<file path="config.mk">
export PLATFORM = asap7
export DESIGN_NAME = string_receiver
export DESIGN_NICKNAME = d
export VERILOG_FILES = /design/src/rtl/string_receiver.sv
export SDC_FILE = /design/constraint.sdc
export NUM_CORES = 1
export LEC_CHECK = 0
export BUFFER_PORTS_ARGS = -buffer_cell BUFx2_ASAP7_75t_R
export CELL_PAD_IN_SITES_DETAIL_PLACEMENT = 1
export CELL_PAD_IN_SITES_GLOBAL_PLACEMENT = 2
export CORE_AREA = 2 2 19.2 19.4
export CORNER = TC
export DETAILED_ROUTE_END_ITERATION = 10
export DIE_AREA = 0 0 21.2 21.4
export HOLD_SLACK_MARGIN = 5.0
export PLACE_DENSITY = 0.77
export SLEW_MARGIN = 25
export SYNTH_ARGS = -nofsm -noshare
export SYNTH_HDL_FRONTEND = slang
export SYNTH_SLANG_ARGS = --single-unit
</file>
<file path="constraint.sdc">
# times in ps, capacitances in fF
create_clock -name clock -period 400 [get_ports clock]
set_clock_uncertainty 15 [all_clocks]
set_input_delay 40 -clock clock [delete_from_list [all_inputs] [get_ports clock]]
set_output_delay 40 -clock clock [all_outputs]
set_load 1 [all_outputs]
</file>
<file path="src/rtl/string_receiver.sv">
// string_receiver: 8N1 UART receiver that assembles printable bytes into a
// line buffer up to LF, then holds the line (length, match flag, overflow)
// until the consumer acknowledges it. The buffer is read combinationally by address.
module string_receiver #(
  parameter  int CLK_FREQ = 100_000_000,
  parameter  int BAUD     = 115200,
  parameter  int MAX_LEN  = 16,
  localparam int AW       = $clog2(MAX_LEN),
  localparam int LW       = $clog2(MAX_LEN + 1)
) (
  input  logic          clock,
  input  logic          reset,
  input  logic          rx,
  input  logic [AW-1:0] rd_addr,
  output logic [7:0]    line_data,
  output logic [LW-1:0] line_len,
  output logic          line_valid,
  input  logic          line_ack,
  output logic          match,
  output logic          overflow,
  output logic          frame_err
);

  localparam int             CPB    = CLK_FREQ / BAUD;
  localparam int             CW     = (CPB > 2) ? $clog2(CPB) : 1;
  localparam logic [CW-1:0]  HALF_M1 = CW'(CPB / 2 - 1);
  localparam logic [CW-1:0]  BIT_M1  = CW'(CPB - 1);
  localparam logic [95:0]    HELLO   = "Hello World!";

  typedef enum logic [1:0] {IDLE, START, DATA, STOP} state_t;

  state_t        state_q;
  logic          rx_s1_q, rx_s2_q, rx_prev_q;
  logic [CW-1:0] cnt_q;
  logic [2:0]    bitcnt_q;
  logic [7:0]    shreg_q;
  logic          frame_err_q;

  logic [LW-1:0] wcnt_q;
  logic          line_valid_q, overflow_q, match_q, run_q;
  logic [7:0]    buf_q [MAX_LEN];

  // Bit-level FSM: synchronizer, start detection, mid-bit sampling, stop check
  always_ff @(posedge clock) begin
    if (reset) begin
      state_q     <= IDLE;
      rx_s1_q     <= 1'b1;
      rx_s2_q     <= 1'b1;
      rx_prev_q   <= 1'b1;
      cnt_q       <= '0;
      bitcnt_q    <= '0;
      shreg_q     <= '0;
      frame_err_q <= 1'b0;
    end else begin
      rx_s1_q     <= rx;
      rx_s2_q     <= rx_s1_q;
      rx_prev_q   <= rx_s2_q;
      frame_err_q <= 1'b0;
      case (state_q)
        IDLE: begin
          if (rx_prev_q && !rx_s2_q) begin
            state_q <= START;
            cnt_q   <= '0;
          end
        end
        START: begin
          if (cnt_q == HALF_M1) begin
            cnt_q    <= '0;
            bitcnt_q <= '0;
            // A line that is high again at mid-start was only a glitch
            state_q  <= rx_s2_q ? IDLE : DATA;
          end else begin
            cnt_q <= cnt_q + 1'b1;
          end
        end
        DATA: begin
          if (cnt_q == BIT_M1) begin
            cnt_q   <= '0;
            shreg_q <= {rx_s2_q, shreg_q[7:1]};
            if (bitcnt_q == 3'd7) state_q <= STOP;
            else                  bitcnt_q <= bitcnt_q + 1'b1;
          end else begin
            cnt_q <= cnt_q + 1'b1;
          end
        end
        STOP: begin
          if (cnt_q == BIT_M1) begin
            cnt_q   <= '0;
            state_q <= IDLE;
            if (!rx_s2_q) frame_err_q <= 1'b1;
          end else begin
            cnt_q <= cnt_q + 1'b1;
          end
        end
        default: state_q <= IDLE;
      endcase
    end
  end

  // Byte classification at the stop-bit sample
  logic       byte_ok, ack_take, is_cr, is_lf, has_room;
  logic       store_en, lf_en, drop_en;
  logic [7:0] exp_byte;

  assign byte_ok  = (state_q == STOP) && (cnt_q == BIT_M1) && rx_s2_q;
  assign ack_take = line_valid_q && line_ack;
  assign is_cr    = (shreg_q == 8'h0D);
  assign is_lf    = (shreg_q == 8'h0A);
  assign has_room = (wcnt_q < LW'(MAX_LEN));
  assign store_en = byte_ok && !line_valid_q && !is_cr && !is_lf && has_room;
  assign lf_en    = byte_ok && !line_valid_q && is_lf && (wcnt_q != '0);
  assign drop_en  = byte_ok && !ack_take &&
                    (line_valid_q || (!is_cr && !is_lf && !has_room));

  // Reference character expected at the current write position
  always_comb begin
    exp_byte = 8'h00;
    for (int i = 0; i < 12; i++)
      if (int'(wcnt_q) == i) exp_byte = HELLO[8*(11-i) +: 8];
  end

  // Line state: write count, running compare, overflow, presentation/ack
  always_ff @(posedge clock) begin
    if (reset || ack_take) begin
      line_valid_q <= 1'b0;
      wcnt_q       <= '0;
      overflow_q   <= 1'b0;
      match_q      <= 1'b0;
      run_q        <= 1'b1;
    end else begin
      if (store_en) begin
        wcnt_q <= wcnt_q + 1'b1;
        run_q  <= run_q && (shreg_q == exp_byte);
      end
      if (lf_en) begin
        line_valid_q <= 1'b1;
        match_q      <= run_q && (int'(wcnt_q) == 12) && !overflow_q;
      end
      if (drop_en) overflow_q <= 1'b1;
    end
  end

  // Buffer storage; contents are deliberately not reset
  always_ff @(posedge clock) begin
    if (store_en) buf_q[wcnt_q[AW-1:0]] <= shreg_q;
  end

  assign line_data  = buf_q[rd_addr];
  assign line_len   = wcnt_q;
  assign line_valid = line_valid_q;
  assign match      = match_q;
  assign overflow   = overflow_q;
  assign frame_err  = frame_err_q;

endmodule

</file>
Word level (Yosys, flattened, before mapping)
Memory sizes are Yosys's and may differ from the RTL's.
Cells that the tools add are included.
- flip-flop bits (word level): 36
- memory bits (writable): 128
- input port bits: 8
- output and inout port bits: 17
- memories: 1
- memory list (name ; depth ; width ; rd ports ; clocked after memory_dff ; write ports ; RTL line ; text):
    buf_q ; 16 ; 8 ; 1 ; 0 ; 1 ; 41 ; logic [7:0] buf_q [MAX_LEN];
- $add $sub $neg: 3
- magnitude comparators: 1
- equal/unequal tests: 27
- mux-type cells: 30
- bitwise operators: 2
- reduce and logical (&&, ||, !) cells: 35
- operator list (cell ; count):
    $mux W8 ; 11
    $mux W10 ; 3
    $pmux W10 S3 ; 1
    $eq A5 B5 Y1 const B ; 5
    $eq A5 B4 Y1 const B ; 4
    $logic_and A1 B1 Y1 ; 17
    $eq A8 B4 Y1 const B ; 2
    $mux W2 ; 6
    $ne A2 B2 Y1 const B ; 6
    $add A10 B1 Y10 const B ; 1
    $eq A10 B10 Y1 const B ; 1
    $eq A10 B9 Y1 const B ; 1
    $eq A5 B3 Y1 const B ; 2
    $mux W3 ; 3
    $eq A8 B8 Y1 ; 1
    $pmux W2 S4 ; 1
    $logic_not A1 Y1 ; 7
    $mux W7 ; 1
    $pmux W3 S2 ; 1
    $add A5 B1 Y5 const B ; 1
    $eq A5 B2 Y1 const B ; 1
    $logic_not A5 Y1 ; 1
    $lt A5 B5 Y1 const B ; 1
    $reduce_and A5 Y1 ; 1
    other kinds (14) ; 19

Logic depth before layout (Yosys ltp)
Gate-level depths: netlist of the first run.
- depth in word-level cells: 15
- depth in mapped cells: 9
- gate-level depth less buffers: 6

Worst setup path after synthesis of the first run
Ideal clock, no wire load.
- path type: register -> register
- start point: reg cnt_q[7]
- end point: mem buf_q[10][1]
- setup time: 19.4 ps
- arrival: 305.4 ps
- slack: 60.2 ps
- stages on the path, launching flop included: 9
- buffers on the path: 2
- clock period less this slack: 339.8 ps
- path through: DFFHQNx1 -> INVx2 -> OR4x1 -> OR4x2 -> BUFx6f -> OR4x1 -> BUFx6f -> NAND2x1 -> OA21x2
- longest elaborated chain between the ends: 9
- ends and longest elaborated chain (element ; RTL line ; text):
    start, declared ; 34 ; logic [CW-1:0] cnt_q;
    start signal, assigned ; 73 ; cnt_q <= cnt_q + 1'b1;
    start signal, assigned ; 83 ; cnt_q <= cnt_q + 1'b1;
    start signal, assigned ; 92 ; cnt_q <= cnt_q + 1'b1;
    $eq A10 B10 Y1 ; 105 ; assign byte_ok = (state_q == STOP) && (cnt_q == BIT_M1) && rx_s2_q;
    $logic_and A1 B1 Y1 (2 in a row) ; 105 ;
    $logic_and A1 B1 Y1 (4 in a row) ; 110 ; assign store_en = byte_ok && !line_valid_q && !is_cr && !is_lf && has_room;
    $mux W1 ; 145 ; if (store_en) buf_q[wcnt_q[AW-1:0]] <= shreg_q;
    $mux W1 (implied by the code) ; 145 ;
    end, declared ; 41 ;
Every way passes these cells.

Final worst setup path of the first run
- start point: reg cnt_q[3]
- end point: mem buf_q[0][7]
The elaborated chain is that of the path after synthesis.

==> impl_metrics.py, run 1 <==
metrics = {
    "logic_synthesis": {
        "yosysWarningCount": 1,
        "netlist.area_leader.share_pct": 39.2,
        "postSynthCellCount": 977,
        "synth_nets": 985,
        "ys_seq_area_share_pct": 39.2,
        "yosysUniqueCellTypes": 33,
        "syn_area_um2": 122,
        "ys.flop_type": "DFFHQNx1",
        "yosysMostFrequentCell": "DFFHQNx1",
        "synth_commonest_cells": "164 x DFFHQNx1, 142 x NAND2x1, 97 x OA21x2",
        "synth.largest_area_cell": "DFFHQNx1",
        "ys_ff_latch": 164,
        "ys_async_sr_fraction_pct": 0,
        "synth_area_per_cell_um2": 0.125,
        "ys_top_cells_by_area": "DFFHQNx1 39%, NAND2x1 10%, OA21x2 8.1%",
    },
    "timing": {
        "worstMarginPinSlew_ps": 124,
        "period_share_pct": 94.1,
        "finalSetupViolCount": 0,
        "relSlewSlack_pct": 61.2,
        "maxSlewViolCount": 0,
        "hold_slack_ps": 13.1,
        "fmax_ghz": 2.66,
        "period_needed_ps": 377,
        "final-hold-violation-count": 0,
        "rsz0062_at_grt": "false",
        "fin_setup_tns_ps": 0,
    },
    "drt": {
        "wl_m4_um": 121,
        "wirelength_mm": 2.65,
        "m2Wirelength_mm": 1.21,
        "viasPerCell": 7.36,
        "wl_m3_mm": 1.28,
        "wl_per_cell_um": 2.33,
        "vias": 8348,
        "drtAntennaViolNets": 0,
        "drc": 0,
        "drt-pass1-iter-count": 2,
        "drtIter0Drc": 167,
    },
    "clock_network": {
        "clock_sinks": 164,
        "path_clk_slew_ps": 19,
        "htree_levels": 4,
        "numCtsBuffers": 17,
        "clkLatencyLatePin_ps": 87,
        "cts.root.buffer_cell": "BUFx4",
        "cts_buffer_depth": 2,
        "cts_tree": "built",
        "postCtsSetupBuffers": 0,
    },
    "job": {
        "drv_cap": 0,
    },
    "place": {
        "dp_cells": 1094,
        "place_congestion": 0.543,
        "dpl.hpwl_mm": 1.83,
        "port_buffers": 24,
    },
    "pwr": {
        "p_leak_uw": 0.136,
        "power_density_nw_per_um2": 7900,
        "ir_worst_vdd_mv": 2.59,
    },
    "die": {
        "die_height_um": 21.4,
        "io_pins": 25,
        "initial_core_util_pct": 41.9,
        "die_w_um": 21.2,
        "dieArea_um2": 454,
        "std_cell_rows": 63,
        "coreArea_um2": 291,
    },
    "global_route": {
        "grt_pass1_vias": 7744,
        "grt_start_max_net_pins": 66,
        "gr-total-overflow": 0,
        "track_usage_pct": 7.08,
        "grt_pass1_wl_mm": 4.15,
    },
    "worst_setup_path": {
        "path_max_fanout": 15,
        "reg2reg_from": "cnt_q[3]",
        "reg2regPathDepth": 6,
        "required_ps": 464,
        "timing.rr.end": "buf_q[0][7]",
        "end_kind": "flip-flop",
        "cp.arrival_ps": 441,
        "worstSetupPathType": "flip-flop to flip-flop",
        "cp-start-kind": "flip-flop",
        "r2r_setup_slack_ps": 23,
    },
    "final_layout": {
        "drive_gt1_share_pct": 35.3,
        "diodes": 0,
        "syn_to_final_growth_pct": 8.22,
        "instances_no_fill": 1135,
        "finalNetCount": 1004,
    },
    "worst_hold_path": {
        "holdCritStartpoint": "rx",
        "holdPathEnd": "rx_s1_q",
        "hold_path.class": "input port to flip-flop",
        "min_path_cells": 5,
    },
    "outcome": {
        "status": "complete, no violations",
    },
}
[metal layers]
metal / vias up / track usage [%] / share of wire (%)
M7: - / 0 / 0
M5: 0 / 1.33 / 1.3
M3: 245 / 14.1 / 48
M2: 4735 / 17.4 / 46
M1: 3333 / - / -
M4: 35 / 1.38 / 4.6
M6: 0 / 0 / 0
[where the power goes]
group | total [uW] | internal, uW | switching (uW)
sequential | 488 | 486 | 1.42
combinational | 62.6 | 29.8 | 32.7
clock | 494 | 278 | 215
[layout by cell type (no fill, tap or decap), drive strengths merged, types with 9 or more instances in the layout]
cell type and instances:
DFFHQN 164, NAND2 143, INV 107, OA21 97, BUF 92, OA211 69
AND2 55, AO21 53, AOI21 53, AND3 37, OR3 31, NOR2 23
OR4 20, AND4 16, XNOR2 11, OR2 10, OAI21 9
[timing repair]
action,CTS,global route
gates resized for setup,0,0
hold buffers,9,0
endpoints found under the hold margin,20,0
[worst max-delay path, stage by stage, from the launching register on]
cell,delay [ps]
DFFHQNx1,65
INVx1,12
OR4x1,47
OR4x2,67
OR4x1,89
BUFx3,40
OA21x2,24
[kinds of logic (layout without fill, tap and decap cells)]
group           after synthesis  in the layout  share of synthesized area, %
simple gates                344            344                          25.4
compound gates              285            285                          24.9
buf+inv                     169            201                          8.55
flops                       164            164                          39.2
xor+xnor                     15             15                          1.98
[state kept, by name (all words and copies together) (netlist names)]
register    count
buf_q         128
cnt_q          10
shreg_q         8
line_len        5
bitcnt_q        3
state_q         2
frame_err       1
line_valid      1
match           1
overflow        1
run_q           1
rx_prev_q       1
rx_s1_q         1
rx_s2_q         1
[worst max path at each step]
stage / startpoint / to / slack, ps / cells past startpoint
5_1_grt: cnt_q[3] / buf_q[14][5] / 12 / 6
2_1_floorplan: cnt_q[7] / buf_q[10][1] / 60 / 8
3_3_place_gp: cnt_q[3] / buf_q[14][5] / 32 / 6
6_report: cnt_q[3] / buf_q[0][7] / 23 / 6
3_5_place_dp: cnt_q[3] / buf_q[14][5] / 26 / 6
4_1_cts: cnt_q[3] / buf_q[14][5] / 24 / 6
[metrics by stage]
stage	worst slack [ps]	instance area, um^2	power [uW]	utilization, %
2_1_floorplan	60.2	122	558	-
3_3_place_gp	31.9	125	567	42.9
3_5_place_dp	26.4	125	567	42.9
4_1_cts	24.2	132	1050	45.4
5_1_grt	11.6	132	1070	45.4
6_report	23.4	132	1040	45.4
[area by class of cell]
| cell class | count | area [um^2] |
|---|---|---|
| fill | 1904 | 159 |
| multi-input combinational | 644 | 63.8 |
| sequential | 164 | 47.8 |
| timing repair buffer | 71 | 5.90 |
| clock buffer | 21 | 4.88 |
| inverter | 98 | 4.36 |
| tap | 126 | 3.67 |
| clock inverter | 11 | 1.65 |
Note: power is estimated with default switching activity, not from simulation.
==> inputs of run 2 (changes only) <==
ABC_AREA = 1   (was not set)
CORE_AREA = 2 2 19.5 19.7   (was 2 2 19.2 19.4)
DIE_AREA = 0 0 21.5 21.7   (was 0 0 21.2 21.4)
GPL_TIMING_DRIVEN = 1   (was not set)
PLACE_DENSITY = 0.78   (was 0.77)
SETUP_SLACK_MARGIN = 10.0   (was not set)
==> impl_metrics.py, run 2 <==
metrics = {
    "final_layout": {
        "drive_gt1_share_pct": 19.9,
        "multi_input_area_um2": 70.9,
        "finalNetCount": 1020,
        "layout_commonest_cell": "DFFHQNx1",
        "fillers": 1903,
        "most-common-layout-cells": "164 x DFFHQNx1, 150 x OAI21x1, 118 x AO21x1",
        "regArea_um2": 47.8,
        "syn_to_final_growth_pct": 7.37,
        "diodes": 0,
        "largest_reg_flops": 128,
    },
    "drt": {
        "vias": 8523,
        "viasPerCell": 7.39,
        "drtIter0Drc": 131,
        "wirelength_mm": 2.91,
        "drt-pass1-iter-count": 4,
        "wl_per_cell_um": 2.52,
        "drc": 0,
        "drtAntennaViolNets": 0,
    },
    "worst_hold_path": {
        "min_path_cells": 5,
        "holdCritStartpoint": "rx",
        "holdPathEnd": "rx_s1_q",
        "hold_path.class": "input port to flip-flop",
    },
    "pwr": {
        "ir_worst_vdd_mv": 3.01,
        "p_leak_uw": 0.130,
        "power_density_nw_per_um2": 8040,
    },
    "place": {
        "preCtsSetupSlack_ps": 41.3,
        "port_buffers": 24,
        "place_congestion": 0.546,
        "dpl.hpwl_mm": 2.08,
    },
    "worst_setup_path": {
        "end_kind": "flip-flop",
        "reg2regPathDepth": 10,
        "path_max_fanout": 29,
        "timing.rr.end": "buf_q[6][5]",
        "cp-start-kind": "flip-flop",
        "worstSetupPathType": "flip-flop to flip-flop",
        "cp.arrival_ps": 432,
        "cpMaxStageDelayCell": "DFFHQNx1",
        "r2r_setup_slack_ps": 30,
        "path_buf_inv": 3,
        "reg2reg_from": "cnt_q[7]",
        "required_ps": 462,
        "cpPeakStageDelay_ps": 67,
        "crit_path_cell_trace": "INVx2 > NOR2x1 > NAND2x2 > NOR3x1 > AND3x1 > NAND3x2 > INVx5 > BUFx3 > NAND3x1 > OAI21x1",
        "cp_top_family": "simple AND/OR/NAND/NOR gates",
    },
    "timing": {
        "finalSetupViolCount": 0,
        "fmax_ghz": 2.70,
        "period_share_pct": 92.5,
        "final-hold-violation-count": 0,
        "hold_slack_ps": 9.72,
        "relSlewSlack_pct": 46.5,
        "fin_setup_tns_ps": 0,
        "worstMarginPinSlew_ps": 171,
        "setup_slack_ps": 29.8,
        "period_needed_ps": 370,
        "rsz0062_at_grt": "false",
        "maxSlewViolCount": 0,
    },
    "logic_synthesis": {
        "synth.largest_area_cell": "DFFHQNx1",
        "ys_top_cells_by_area": "DFFHQNx1 37%, OAI21x1 13%, AO21x1 8.0%",
        "postSynthCellCount": 990,
        "synth_commonest_cells": "164 x DFFHQNx1, 150 x OAI21x1, 118 x AO21x1",
        "ys_async_sr_fraction_pct": 0,
        "yosysUniqueCellTypes": 35,
        "yosysMostFrequentCell": "DFFHQNx1",
        "yosysWarningCount": 1,
        "ys.flop_type": "DFFHQNx1",
        "netlist.area_leader.share_pct": 36.8,
        "ys_ff_latch": 164,
        "synth_area_per_cell_um2": 0.131,
        "syn_area_um2": 130,
        "ys_seq_area_share_pct": 36.8,
        "synth_nets": 998,
    },
    "die": {
        "coreArea_um2": 301,
        "die_w_um": 21.5,
        "dieArea_um2": 467,
        "initial_core_util_pct": 43.1,
        "io_pins": 25,
        "std_cell_rows": 64,
        "die_height_um": 21.7,
    },
    "outcome": {
        "status": "complete, no violations",
    },
    "clock_network": {
        "path_clk_slew_ps": 20,
        "cts_resized": 0,
        "numCtsBuffers": 17,
        "cts_buffer_depth": 2,
        "clock_sinks": 164,
        "cts_hold_buf": 9,
        "cts.root.buffer_cell": "BUFx4",
        "htree_levels": 4,
        "clkLatencyLatePin_ps": 87,
        "postCtsSetupBuffers": 0,
        "cts_tree": "built",
    },
    "global_route": {
        "grt_start_max_net_pins": 65,
        "grt_pass1_wl_mm": 4.48,
        "grt_pass1_vias": 7937,
        "track_usage_pct": 7.63,
        "gr-total-overflow": 0,
    },
    "job": {
        "drv_cap": 0,
    },
}
==> run 2: cell count changes after synthesis, sizes merged, moves of 27 or more <==
cell / delta
NAND3: +43
OA21: -54
OA211: -68
AND2: -44
OAI21: +141
NAND2: -27
AO21: +65
NOR2: +37
==> run 2: worst max path at each step <==
| stage | depth (start not counted) | slack [ps] | start | to |
|---|---|---|---|---|
| finish | 10 | 30 | cnt_q[7] | buf_q[6][5] |
| global route | 10 | 15 | cnt_q[7] | buf_q[6][5] |
| CTS | 10 | 38 | cnt_q[7] | buf_q[5][5] |
| detailed placement | 10 | 41 | cnt_q[7] | buf_q[6][5] |
| global placement | 10 | 44 | cnt_q[7] | buf_q[6][6] |
| floorplan | 10 | 76 | cnt_q[7] | buf_q[10][7] |
==> run 2: worst reg2reg max path, stage delays in order, from the launching register on <==
cell	delay (ps)
DFFHQNx1	67
INVx2	21
NOR2x1	19
NAND2x2	20
NOR3x1	14
AND3x1	36
NAND3x2	29
INVx5	29
BUFx3	72
NAND3x1	23
OAI21x1	16
==> run 2: cell type report <==
cell class                 count  area share (%)
multi-input combinational    671            50.9
sequential                   164            34.3
timing repair buffer          73            4.45
clock buffer                  24            3.92
inverter                      85            3.02
tap                          128            2.68
clock inverter                 8           0.743
==> run 2: cell families after synthesis <==
| group | after synthesis | share of synthesized area [%] |
|---|---|---|
| AO/OA/AOI/OAI | 367 | 29.9 |
| XOR/XNOR | 9 | 1.11 |
| buffers and inverters | 155 | 8.54 |
| flip-flops | 164 | 36.8 |
| AND/OR/NAND/NOR | 295 | 23.6 |
==> run 2: report_power, final <==
group,switching (uW),internal (uW)
logic,66.1,48.1
registers,6.70,492
clock network,207,300
total,280,840
==> run 2: layer usage <==
metal / share of wire [%] / routed length (um) / track usage, % / up-vias
M7: 0 / 0 / 0 / -
M6: 0 / 0 / 0 / 0
M5: 1.1 / 31 / 1.28 / 0
M4: 5.2 / 151 / 1.88 / 18
M3: 50 / 1460 / 15.4 / 245
M2: 43 / 1260 / 18.4 / 4888
M1: - / - / - / 3372
==> run 2: metrics by stage <==
stage          area (um^2)  util [%]  power [uW]  std cells
2_1_floorplan          130         -         610        990
3_3_place_gp           132      43.9         628       1112
3_5_place_dp           132      43.9         629       1112
4_1_cts                139      46.2        1130       1153
5_1_grt                139      46.2        1150       1153
6_report               139      46.2        1120       1153
==> inputs of run 3 (changes only) <==
RECOVER_POWER = 100   (was not set)
==> impl_metrics.py, run 3 (synthesis results as in run 2) <==
metrics = {
    "clock_network": {
        "htree_levels": 4,
        "cts.root.buffer_cell": "BUFx4",
        "clkLatencyLatePin_ps": 88,
        "cts_hold_buf": 9,
        "cts_resized": 0,
        "postCtsSetupBuffers": 0,
        "cts_buffer_depth": 2,
        "path_clk_slew_ps": 20,
        "cts_tree": "built",
        "numCtsBuffers": 17,
        "clock_sinks": 164,
    },
    "worst_setup_path": {
        "path_max_fanout": 10,
        "end_kind": "flip-flop",
        "cpMaxStageDelayCell": "DFFHQNx1",
        "cp.arrival_ps": 434,
        "worstSetupPathType": "flip-flop to flip-flop",
        "critPathMostFrequentCell": "NAND2x2",
        "crit_path_cell_trace": "INVx2 > NOR2x1 > NAND2x2 > NOR3x1 > NAND3x1 > NOR2x2 > NAND2x2 > INVx1 > NAND2x2 > OAI21x1",
        "cpPeakStageDelay_ps": 67,
        "cp-start-kind": "flip-flop",
        "required_ps": 461,
    },
    "timing": {
        "period_needed_ps": 372,
        "worstMarginPinSlew_ps": 171,
        "finalSetupViolCount": 0,
        "relSlewSlack_pct": 46.4,
        "period_share_pct": 93.1,
        "maxSlewViolCount": 0,
        "fmax_ghz": 2.68,
        "setup_slack_ps": 27.6,
        "fin_setup_tns_ps": 0,
        "rsz0062_at_grt": "false",
        "final-hold-violation-count": 0,
    },
    "final_layout": {
        "drive_gt1_share_pct": 19.2,
        "finalNetCount": 1020,
        "diodes": 0,
        "syn_to_final_growth_pct": 7.04,
        "final_area_um2": 139,
        "layout_commonest_cell": "DFFHQNx1",
        "most-common-layout-cells": "164 x DFFHQNx1, 150 x OAI21x1, 118 x AO21x1",
        "largest_reg_flops": 128,
    },
    "pwr": {
        "p_leak_uw": 0.129,
        "power_density_nw_per_um2": 8060,
        "ir_worst_vdd_mv": 3.01,
    },
    "place": {
        "dpl_cell_area_um2": 132,
        "preCtsSetupSlack_ps": 41.3,
        "port_buffers": 24,
        "place_congestion": 0.546,
        "dpl.hpwl_mm": 2.08,
    },
    "die": {
        "initial_core_util_pct": 43.1,
        "dieArea_um2": 467,
        "die_height_um": 21.7,
        "die_w_um": 21.5,
        "std_cell_rows": 64,
        "coreArea_um2": 301,
        "io_pins": 25,
    },
    "drt": {
        "drtAntennaViolNets": 0,
        "viasPerCell": 7.34,
        "drt-pass1-iter-count": 3,
        "wl_m3_mm": 1.46,
        "wirelength_mm": 2.91,
        "vias": 8462,
        "m2Wirelength_mm": 1.27,
        "drtIter0Drc": 134,
        "drc": 0,
        "wl_m4_um": 142,
        "wl_per_cell_um": 2.52,
    },
    "worst_hold_path": {
        "hold_path.class": "input port to flip-flop",
    },
    "global_route": {
        "track_usage_pct": 7.63,
        "grt_pass1_vias": 7937,
        "grt_start_max_net_pins": 65,
        "gr-total-overflow": 0,
        "grt_pass1_wl_mm": 4.48,
    },
    "job": {
        "drv_cap": 0,
    },
    "outcome": {
        "status": "complete, no violations",
    },
}
-- run 3: cell types whose count changed in the layout (fill, tap and decap cells not counted), moves of 2 or more --
| cell | before | now |
|---|---|---|
| AND2x2 | 8 | 10 |
| INVx2 | 10 | 6 |
| BUFx2 | 33 | 41 |
| AND2x4 | 3 | 1 |
| INVx1 | 67 | 73 |
| BUFx3 | 36 | 28 |
-- run 3: area by class of cell --
cell class                 instances  area (um^2)
clock inverter                     8         1.04
sequential                       164         47.8
clock buffer                      24         5.47
inverter                          85         4.08
multi-input combinational        671         70.7
fill                            1907          162
tap                              128         3.73
timing repair buffer              73         6.08
-- run 3: worst paths after layout --
check,cells after the start,from,to,slack (ps)
max,10,cnt_q[7],buf_q[2][0],28
min reg2reg,1,rx_s1_q,rx_s2_q,31
min,5,rx,rx_s1_q,10
max reg2reg,10,cnt_q[7],buf_q[2][0],28
-- run 3: per-layer routing --
metal	vias up	share of wire [%]	global-route usage, %
M1	3372	-	-
M2	4843	44	18.4
M3	229	50	15.4
M4	18	4.9	1.88
M5	0	1.1	1.28
M6	0	0	0
M7	-	0	0
-- run 3: through the flow --
| stage | utilization (%) | power [uW] | instances | hold WS (ps) |
|---|---|---|---|---|
| CTS | 46.2 | 1130 | 1153 | 5.80 |
| global route | 46.1 | 1150 | 1153 | 5.05 |
| finish | 46.1 | 1120 | 1153 | 9.63 |
| global placement | 43.9 | 628 | 1112 | 30.7 |
| floorplan | - | 610 | 990 | 24.4 |
| detailed placement | 43.9 | 629 | 1112 | 31.5 |
-- run 3: worst max-delay path, delay by kind of cell, from the launching register on --
family                 cells  cell delay [ps]
AO/OA/AOI/OAI              1               16
flip-flops                 1               67
AND/OR/NAND/NOR            7              203
buffers and inverters      2               55
-- run 3: report_power, final --
| group | switching, uW | leakage, uW | internal [uW] |
|---|---|---|---|
| sequential | 6.68 | 0.0351 | 492 |
| clock | 208 | 0.00934 | 300 |
| combinational | 66.1 | 0.0848 | 48.0 |
| total | 280 | 0.129 | 840 |
